<file path="src/rtl/fifo_rd_pkg.sv">
// fifo_rd_pkg: shared state encoding and buffer depth for the FIFO stream reader.
package fifo_rd_pkg;
  localparam int DEPTH = 2;
  typedef enum logic [1:0] {IDLE = 2'd0, RUN = 2'd1, DRAIN = 2'd2} state_t;
endpackage

</file>
<file path="src/rtl/fifo_rd_skid.sv">
// fifo_rd_skid: two-entry in-order buffer between FIFO read data and the stream port.
module fifo_rd_skid
  import fifo_rd_pkg::*;
#(
  parameter int DATA_WIDTH = 8
) (
  input  logic                  clk,
  input  logic                  rst,
  input  logic                  push,
  input  logic                  pop,
  input  logic [DATA_WIDTH-1:0] din,
  output logic [DATA_WIDTH-1:0] dout,
  output logic [1:0]            occ
);
  logic [DATA_WIDTH-1:0] mem [DEPTH];
  logic rd_ptr, wr_ptr;
  assign dout = mem[rd_ptr];
  always_ff @(posedge clk)
    if (push) mem[wr_ptr] <= din;
  always_ff @(posedge clk) begin
    if (rst) begin
      occ    <= '0;
      rd_ptr <= 1'b0;
      wr_ptr <= 1'b0;
    end else begin
      occ    <= occ + 2'(push) - 2'(pop);
      rd_ptr <= rd_ptr ^ pop;
      wr_ptr <= wr_ptr ^ push;
    end
  end
endmodule

</file>
<file path="src/rtl/fifo_stream_reader.sv">
// fifo_stream_reader: issues FIFO reads and presents words as a valid/ready stream.
// Define FIFO_RD_CNT_EN to add the word_cnt delivered-word counter port.
module fifo_stream_reader
  import fifo_rd_pkg::*;
#(
  parameter int DATA_WIDTH = 8,
  parameter int CNT_WIDTH  = 16
) (
  input  logic                  clk,
  input  logic                  rst,
  input  logic                  en,
  input  logic                  empty,
  output logic                  r_en,
  input  logic [DATA_WIDTH-1:0] data_out,
  output logic                  m_valid,
  input  logic                  m_ready,
  output logic [DATA_WIDTH-1:0] m_data,
  output logic                  idle
`ifdef FIFO_RD_CNT_EN
  ,
  output logic [CNT_WIDTH-1:0]  word_cnt
`endif
);
  state_t     state, state_n;
  logic       infl, pop;
  logic [1:0] occ;
  assign m_valid = occ != 2'd0;
  assign pop     = m_valid && m_ready;
  assign idle    = state == IDLE;
  // Buffered plus in-flight words, less the one leaving now, must leave room for the new read.
  assign r_en = !rst && en && !empty && state != DRAIN &&
                (3'(occ) + 3'(infl) - 3'(pop) < 3'(DEPTH));
  always_comb
    state_n = (state == IDLE) ? (en ? RUN : IDLE) :
              en ? RUN : ((occ != 2'd0 || infl) ? DRAIN : IDLE);
  always_ff @(posedge clk) begin
    if (rst) begin
      state <= IDLE;
      infl  <= 1'b0;
    end else begin
      state <= state_n;
      infl  <= r_en;
    end
  end
  fifo_rd_skid #(.DATA_WIDTH(DATA_WIDTH)) u_skid (
    .clk (clk),
    .rst (rst),
    .push(infl),
    .pop (pop),
    .din (data_out),
    .dout(m_data),
    .occ (occ)
  );
`ifdef FIFO_RD_CNT_EN
  always_ff @(posedge clk)
    if (rst) word_cnt <= '0;
    else if (pop) word_cnt <= word_cnt + 1'b1;
`endif
endmodule
</file>
<file path="config.mk">
export PLATFORM = asap7
export DESIGN_NAME = fifo_stream_reader
export DESIGN_NICKNAME = d
export VERILOG_FILES = /design/src/rtl/fifo_rd_pkg.sv /design/src/rtl/fifo_rd_skid.sv /design/src/rtl/fifo_stream_reader.sv
export SDC_FILE = /design/constraint.sdc
export NUM_CORES = 1
export LEC_CHECK = 0
export ABC_AREA = 1
export BUFFER_PORTS_ARGS = -buffer_cell BUFx2_ASAP7_75t_R
export CORE_MARGIN = 1
export CORE_UTILIZATION = 58
export CORNER = BC
export CTS_CLUSTER_DIAMETER = 20
export DETAILED_ROUTE_END_ITERATION = 10
export PLACE_DENSITY = 0.93
export SETUP_SLACK_MARGIN = 5.0
export SLEW_MARGIN = 20
export SYNTH_ARGS = -nofsm -noshare
export SYNTH_HDL_FRONTEND = slang
export SYNTH_SLANG_ARGS = --single-unit
</file>
<file path="constraint.sdc">
# times in ps, capacitances in fF
create_clock -name clk -period 255 [get_ports clk]
set_input_delay 38.25 -clock clk [delete_from_list [all_inputs] [get_ports clk]]
set_output_delay 38.25 -clock clk [all_outputs]
set_load 2 [all_outputs]
</file>
# After elaboration in Yosys (flattened, before gate mapping)
# Memory sizes are Yosys's and may differ from the RTL's. A register that Yosys moved wholly into a read port is not among the register bits.
# Index checks and enable logic that the tools add are counted.
[totals]
regBits = 7
out_inout_bits = 11
word_cells = 31
memories = 1
ram_bits = 16
[classes]
mux = 7
magnitude_cmp = 1
n_bitwise = 2
n_reduce_logical = 10
n_eq_ne = 1
add_sub_neg = 4
[memory_table]
columns = ["memory", "words", "word_bits", "rd", "rd_ports_with_merged_regs", "write_ports", "line", "text"]
rows = [
  ["u_skid.mem", 2, 8, 1, 1, 1, "fifo_rd_skid.sv:15", "logic [DATA_WIDTH-1:0] mem [DEPTH];"],
]
[op_table]
columns = ["cell", "count"]
rows = [
  ["2-to-1 mux 2 bit", 3],
  ["logical AND 1 bit", 5],
  ["2-to-1 mux 1 bit", 4],
  ["adder 2 x 1 -> 3 bit", 1],
  ["< comparator 3 x 2 -> 1 bit (second input constant)", 1],
  ["subtractor 3 x 1 -> 3 bit", 1],
  ["adder 2 x 1 -> 2 bit", 1],
  ["zero test 1 bit", 2],
  ["zero test 2 bit", 1],
  ["!= test 2 bit (second input constant)", 1],
  ["nonzero test 2 bit", 1],
  ["subtractor 2 x 1 -> 2 bit", 1],
  ["bitwise XOR 1 bit", 2],
  ["logical OR 1 bit", 1],
]

# Depth between registers and ports, before layout
# Gate-level depths: netlist (run 1).
[depth]
depth_word = 5
mapped_depth = 6
depth_no_buf = 5

# By module
# A second synthesis (run 1) with hierarchy kept.
[hier_totals]
cells_unflattened = 119
area_unflattened_um2 = 16.111
[by_module_without_submodules]
columns = ["module", "cells_per_inst", "instances", "area_each_um2"]
rows = [
  ["fifo_rd_skid", 95, 1, 13.151],
  ["fifo_stream_reader", 24, 1, 2.960],
]

# Worst setup path before layout (run 1)
# Ideal clock, no wire load.
[synth_timing]
path_type = "register to output"
startpoint = "register u_skid.occ[0]"
endpoint = "output r_en"
stages_incl_launch_ff = 5
arrival_ps = 106.5
slack_ps = 110.2
path_cell_list = "DFFHQNx1 > INVx1 > NAND2x1 > AOI21x1 > NOR3x1"
[synth_between]
elab_chain_cells = 5
elab_cells_between_ends = 6
classes_between = "add/sub: 2; order compare: 1; reduce/logical: 3"
[synth_lines]
columns = ["element", "line", "text"]
rows = [
  ["from (decl)", "fifo_rd_skid.sv:13", "output logic [1:0] occ"],
  ["from (signal assigned)", "fifo_rd_skid.sv:26", "occ <= occ + 2'(push) - 2'(pop);"],
  ["parallel branches: the longest is 2 deep, another holds adder 2 x 1 -> 3 bit", "n/a", ""],
  ["subtractor 3 x 1 -> 3 bit (*)", "fifo_stream_reader.sv:32", "(3'(occ) + 3'(infl) - 3'(pop) < 3'(DEPTH));"],
  ["< comparator 3 x 2 -> 1 bit (*)", "fifo_stream_reader.sv:32", ""],
  ["logical AND 1 bit (*)", "fifo_stream_reader.sv:31", "assign r_en = !rst && en && !empty && state != DRAIN &&"],
  ["to (decl)", "fifo_stream_reader.sv:13", "output logic r_en,"],
]
# Mark *: on every way between the ends.

==> results of run 1 <==
## path summary, 6_finish.rpt
path                                  startpoint                to  slack [ps]  depth (start not counted)
worst min register to register  u_skid.mem[0][2]  u_skid.mem[0][2]          46                          2
worst min-delay path                         rst     u_skid.occ[0]          11                          2
worst max register to register              infl  u_skid.mem[1][1]         106                          3
worst max-delay path               u_skid.rd_ptr         m_data[5]          36                          3
## layout make-up
| type | count | area [um^2] | share of cell area, % |
|---|---|---|---|
| clock buffer | 4 | 0.452 | 2.52 |
| inverter | 8 | 0.379 | 2.11 |
| timing repair buffer | 23 | 1.68 | 9.34 |
| tap | 36 | 1.05 | 5.85 |
| multi-input combinational | 76 | 7.68 | 42.8 |
| sequential | 23 | 6.71 | 37.4 |
## power breakdown
part	switching [W]	internal, W	leakage (nW)
Combinational	0.0000376	0.0000579	6.67
Sequential	0.0000214	0.000175	3.54
Clock	0.0000410	0.0000426	0.359
## worst reg2reg max path: cells and delay by family (launching register included)
| kind | cells | stage delay, ps |
|---|---|---|
| compound gates | 1 | 17 |
| simple gates | 2 | 64 |
| flops | 1 | 60 |
## cells in the mapped netlist
| library cell | count |
|---|---|
| NAND2x1_ASAP7_75t_R | 25 |
| DFFHQNx1_ASAP7_75t_R | 23 |
| OA21x2_ASAP7_75t_R | 18 |
| AOI21x1_ASAP7_75t_R | 13 |
| AND2x2_ASAP7_75t_R | 9 |
| INVx1_ASAP7_75t_R | 7 |
| BUFx6f_ASAP7_75t_R | 2 |
| NAND3x1_ASAP7_75t_R | 2 |
| NOR2x1_ASAP7_75t_R | 2 |
| NOR3x1_ASAP7_75t_R | 2 |
| AND3x1_ASAP7_75t_R | 1 |
| BUFx12f_ASAP7_75t_R | 1 |
| BUFx2_ASAP7_75t_R | 1 |
| BUFx3_ASAP7_75t_R | 1 |
| INVx3_ASAP7_75t_R | 1 |
| NAND2x2_ASAP7_75t_R | 1 |
| OA211x2_ASAP7_75t_R | 1 |
| OR2x2_ASAP7_75t_R | 1 |
| OR4x1_ASAP7_75t_R | 1 |
## per-stage QoR
step                setup slack [ps]  instances  utilization (%)
finish                          36.2        170             72.0
floorplan                        110        112                -
detailed placement              79.6        166             70.2
global route                    28.8        170             72.0
global placement                80.6        166             70.2
CTS                             36.1        170             72.0
## layer usage
metal / vias to the layer above / GRT usage [%]
M5: 0 / 1.10
M4: 13 / 3.39
M3: 35 / 11.0
M2: 486 / 12.5
M6: 0 / 0
M1: 406 / -
M7: - / 0
## registers in the layout, summed over array words and instances, names as in the netlist
register	count
infl	1
state	2
u_skid.mem	16
u_skid.occ	2
u_skid.rd_ptr	1
u_skid.wr_ptr	1
## kinds of logic after synthesis
kind of cell	Yosys count
flip-flops	23
AO/OA/AOI/OAI	32
AND/OR/NAND/NOR	44
buffers and inverters	13
==> metrics.md, run 1 <==
| Metric | Value |
|---|---|
| Total number of vias | `940` |
| Top Metal Used | `M5` |
| Final Hold Vio Count | `0` |
| Worst setup SP type | `register` |
| Input/output buffers | `23` |
| Transition time at the pin with the least slew margin | `73.9 ps` |
| Post-CTS Setup Repair Bufs | `0` |
| Routed wl M4 | `between 15 and 20 um` |
| Cell count after synthesis | `112` |
| Post-place instance area | `17.5 um^2` |
| Clock tree from TritonCTS | `built` |
| Placeable core area | `approximately 25 um^2` |
| HPWL after DPL | `176 um` |
| Hold_buf cts | `0` |
| Total power divided by cell area | `~21000 nW/um^2` |
| Buffer and inverter count on the worst path | `2` |
| Pin count of the biggest net entering global routing | `18` |
| Total wire length | `217 um` |
| Distinct cells, synth | `19` |
| Top library cells by usage in the layout, fill and taps aside | `BUFx2_ASAP7_75t_R (26), NAND2x1_ASAP7_75t_R (25), DFFHQNx1_ASAP7_75t_R (23)` |
| Sequential-to-total area share from yosys stat | `43.3%` |
| Top cells by area in the synthesized netlist | `DFFHQNx1_ASAP7_75t_R (43%), NAND2x1_ASAP7_75t_R (14%), OA21x2_ASAP7_75t_R (12%)` |
| Critical path fanouts, max | `11` |
| Adder-cell share of the synthesized area | `0%` |
| Number of buffers between clock root and the deepest sink | `2` |
| Area added between synthesis and finish | `15.9%` |
| Critical-path top delay cell | `DFFHQNx1_ASAP7_75t_R` |
| # resized after CTS | `0` |
| Area share of and/or/nand/nor cells after synthesis | `27.2%` |
| Total negative slack | `0 ps` |
| CP endpoint kind | `output pin` |
| RePlAce Congestion | `0.485` |
| Average routed wire per standard cell | `around 1.3 um` |
| Ratio of cells with drive above 1 in the final layout | `43.3%` |
| Peak VDD IR | `12300 uV` |
| Chip Height | `7.17 um` |
| Final-layout worst hold slack | `10.8 ps` |
| Xor/xnor cell area share of the yosys netlist | `0%` |
| Number of nets in the layout | `148` |
| Arrival time worst endpoint | `181 ps` |
| # setup viols final | `0` |
| Compound-Gate Fraction of Synth Area | `about 22%` |
| Clock Root Buffer | `BUFx2_ASAP7_75t_R` |
| Clock latency of the later-clocked register in the worst-skew pair | `36 ps` |
| Worst Path Required | `217 ps` |
| Post-route clock period utilization | `85.8%` |
| ANT cells | `0` |
| Number of routed nets with antenna violations | `0` |
| Synthesized net count | `125` |
| Largest delay share family, worst path | `buffers and inverters` |
| Number of iterations in the first detailed-routing pass | `2` |
| Core Rows | `18` |
| Number of warnings printed during yosys synthesis | `1` |
| Max-cap viol count | `0` |
| Clk sink count | `23` |
| Filler cell count in the final layout | `142` |
| Post-route cell area | `17.9 um^2` |
| Detailed Route Iter0 Violations | `19` |
| Share of Yosys cell area claimed by the top area cell type | `43.3%` |
| Mean instance size in the synthesized netlist | `0.138 um^2` |
| Max Fclk | `4.57 GHz` |
| Die area | `51.4 um^2` |
| Routed length on M2 | `roughly 91 um` |
| Register clock-pin slew on the reported worst setup and hold paths | `29 ps` |
| Count of pins over their slew limit | `0` |
| Remaining DRCs | `0` |
| Initial cell density of the core | `62.1%` |
| All-layer global routing usage | `5.72%` |
| Die width | `approximately 7.2 um` |
| Most common cell after layout, fill and taps aside | `BUFx2_ASAP7_75t_R` |
| Unrepaired setup endpoints after global routing | `no` |
| Leakage component of the power | `10.6 nW` |
| Combinational family with the most area after synthesis | `simple AND/OR/NAND/NOR gates` |
| Hold/Removal Path Class | `in2reg` |
| Clk_skew | `3.86 ps` |
| H-tree depth | `1` |
| PnR Total Power | `approximately 0.00038 W` |
| Number of synthesized register bits | `23` |
| Worst slew margin relative to its limit | `76.9%` |
| Crit Path Class | `reg2out` |
| Biggest cell delay along the critical path | `62 ps` |
| Total M3 wirelength after detailed routing | `roughly 100 um` |
| Ratio of routed vias to standard cells | `5.53` |
| Number of buffers created by CTS | `3` |
| Final critical-path required period | `219 ps` |
| Total congestion overflow after global routing | `0` |
| Critical-path cell list | `INVx1, AOI21x1, BUFx2` |
| Synthesized cell area | `15.5 um^2` |
| Run status | `finished clean` |
| Wire length of the first global-routing pass | `380 um` |
| Via count of the first global-routing pass | `951` |
| I/O pin cnt | `24` |
| Leading area contributor after synthesis | `DFFHQNx1_ASAP7_75t_R` |
(Power assumes the default switching activity.)
==> run 2: changes to the inputs <==
- CORE_UTILIZATION: 58 -> 59
- MAX_ROUTING_LAYER: unset -> M5
- PLACE_DENSITY: 0.93 -> 0.94
- SYNTH_HIERARCHICAL: unset -> 1
- SYNTH_MINIMUM_KEEP_SIZE: unset -> 0
==> metrics.md, run 2 <==
| Metric | Value |
|---|---|
| Clk sink count | `23` |
| Filler cell count in the final layout | `126` |
| Core Rows | `19` |
| Worst slew margin relative to its limit | `80.6%` |
| Asr flop ratio synth | `0%` |
| Via count of the first global-routing pass | `1041` |
| Post-route cell area | `18.8 um^2` |
| # setup viols final | `0` |
| Number of nets in the layout | `about 160` |
| Cell count after synthesis | `119` |
| Die area | `52.2 um^2` |
| Number of warnings printed during yosys synthesis | `33` |
| Leading area contributor after synthesis | `DFFHQNx1_ASAP7_75t_R` |
| Number of synthesized register bits | `23` |
| Final critical-path required period | `204 ps` |
| Critical path fanouts, max | `10` |
| PnR worst setup slack | `50.5 ps` |
| Die width | `7.23 um` |
| Total power divided by cell area | `34500 nW/um^2` |
| Detailed Route Iter0 Violations | `54` |
| Routed length on M2 | `87 um` |
| Arrival time worst endpoint | `166 ps` |
| Clock Root Buffer | `BUFx2_ASAP7_75t_R` |
| Ratio of routed vias to standard cells | `5.51` |
| Number of iterations in the first detailed-routing pass | `3` |
| Area added between synthesis and finish | `16.6%` |
| Most common cell after layout, fill and taps aside | `BUFx2_ASAP7_75t_R` |
| Count of pins over their slew limit | `0` |
| Max Fclk | `just under 5 GHz` |
| Post-CTS Setup Repair Bufs | `0` |
| Top library cells by usage in the layout, fill and taps aside | `BUFx2_ASAP7_75t_R (26), DFFHQNx1_ASAP7_75t_R (23), NOR2x1_ASAP7_75t_R (14)` |
| Max-cap viol count | `0` |
| Flip-flop count of the largest register after layout | `16` |
| Routed wl M4 | `approximately 15 um` |
| Worst setup SP type | `register` |
| Post-route clock period utilization | `80.2%` |
| Gate power share | `45.4%` |
| HPWL after DPL | `186 um` |
| Remaining DRCs | `0` |
| Crit Path Class | `reg2out` |
| Switching power total | `0.000226 W` |
| Peak VDD IR | `13700 uV` |
| Initial cell density of the core | `60.6%` |
| Distinct cells, synth | `26` |
| Wire length of the first global-routing pass | `408 um` |
| Transition time at the pin with the least slew margin | `roughly 62 ps` |
| Number of routed nets with antenna violations | `0` |
| Top cells by area in the synthesized netlist | `DFFHQNx1_ASAP7_75t_R (42%), NOR2x1_ASAP7_75t_R (7.6%), AOI21x1_ASAP7_75t_R (7.2%)` |
| Synthesized cell area | `16.1 um^2` |
| Buffer and inverter count on the worst path | `2` |
| H-tree depth | `1` |
| Total negative slack | `0 ps` |
| Register clock-pin slew on the reported worst setup and hold paths | `roughly 28 ps` |
| Total number of vias | `~990` |
| Total M3 wirelength after detailed routing | `approximately 110 um` |
| ANT cells | `0` |
| Placeable core area | `about 27 um^2` |
| Total wire length | `around 230 um` |
| Clk_skew | `2.67 ps` |
| Average routed wire per standard cell | `1.28 um` |
| Worst Path Required | `217 ps` |
| Switching power as a share of total power | `35.0%` |
| Synthesized net count | `132` |
| Critical-path cell list | `INVx2, AOI21x1, BUFx2` |
| Final-layout worst hold slack | `14.4 ps` |
| Sequential-to-total area share from yosys stat | `41.6%` |
| Sequential fraction of design power | `41.8%` |
| Unrepaired setup endpoints after global routing | `no` |
| Leading cell types by count after synthesis | `DFFHQNx1_ASAP7_75t_R (23), NOR2x1_ASAP7_75t_R (14), NAND2x1_ASAP7_75t_R (13)` |
| Critical-path top delay cell | `DFFHQNx1_ASAP7_75t_R` |
| Total congestion overflow after global routing | `0` |
| Number of buffers between clock root and the deepest sink | `2` |
| Number of buffers created by CTS | `3` |
| Mean instance size in the synthesized netlist | `0.135 um^2` |
| Input/output buffers | `23` |
| Clock tree from TritonCTS | `built` |
| CP endpoint kind | `output pin` |
| RePlAce Congestion | `0.501` |
| Biggest cell delay along the critical path | `63 ps` |
| Dominant cell by count in the synthesized netlist | `DFFHQNx1_ASAP7_75t_R` |
| Ratio of cells with drive above 1 in the final layout | `40.8%` |
| All-layer global routing usage | `7.93%` |
| # resized after CTS | `0` |
| Top flop regs | `u_skid/mem: 16 flops, state: 2 flops, u_skid/occ: 2 flops` |
| Final Hold Vio Count | `0` |
| Share of Yosys cell area claimed by the top area cell type | `41.6%` |
| Clock latency of the later-clocked register in the worst-skew pair | `~35 ps` |
| Dominant register cell in the synthesized netlist | `DFFHQNx1_ASAP7_75t_R` |
| Place WS | `70.0 ps` |
| Reg with most FFs | `u_skid/mem` |
| Largest delay share family, worst path | `flip-flops` |
| Run status | `finished clean` |
| Hold_buf cts | `0` |
| Portion of total power attributed to the clock network | `12.8%` |
| Chip Height | `~7.2 um` |
| Int Power | `0.000421 W` |
| Post-place instance area | `18.3 um^2` |
| I/O pin cnt | `24` |
| Hold/Removal Path Class | `in2reg` |
| Leakage component of the power | `11.1 nW` |
| Pin count of the biggest net entering global routing | `18` |
## run 2: worst paths after layout
kind            startpoint               end  slack (ps)  cells past startpoint
min            data_out[0]  u_skid/mem[0][0]          14                      2
min reg2reg           infl              infl          48                      2
max          u_skid/rd_ptr         m_data[4]          51                      3
max reg2reg  u_skid/occ[1]     u_skid/occ[1]          74                      8
## run 2: layout make-up
type	count	area, um^2	share of cell area [%]
tap	38	1.11	5.90
multi-input combinational	79	8.16	43.5
inverter	13	0.671	3.57
timing repair buffer	23	1.68	8.93
clock buffer	4	0.452	2.41
sequential	23	6.71	35.7
## run 2: power groups by stage
stage	registers, W	logic, W	clock network (W)
2_1_floorplan	0.000267	0.000246	0
3_3_place_gp	0.000275	0.000291	0
3_5_place_dp	0.000277	0.000296	0
4_1_cts	0.000271	0.000297	0.0000841
5_1_grt	0.000274	0.000308	0.0000870
6_report	0.000271	0.000294	0.0000830
## run 2: logic make-up (layout without fill, tap and decap cells)
kind of cell,count (synthesis),after routing,synth area share [%]
AO/OA/AOI/OAI,30,30,19.5
AND/OR/NAND/NOR,47,47,29.1
XOR/XNOR,2,2,1.99
flip-flops,23,23,41.6
buffers and inverters,17,40,7.69
## run 2: stage by stage
stage / cells / power [W] / util [%]
after floorplan: 119 / 0.000513 / -
after global placement: 176 / 0.000566 / 68.9
after detailed placement: 176 / 0.000573 / 68.9
after CTS: 180 / 0.000652 / 70.6
after global routing: 180 / 0.000669 / 70.6
final: 180 / 0.000648 / 70.6
## run 2: routing by layer
layer / track usage [%] / up-vias / share of wire [%]
M1: - / 420 / -
M2: 13.0 / 511 / 38
M3: 12.0 / 41 / 50
M4: 2.52 / 20 / 6.5
M5: 2.33 / 0 / 5.7
M6: - / 0 / 0
M7: - / - / 0
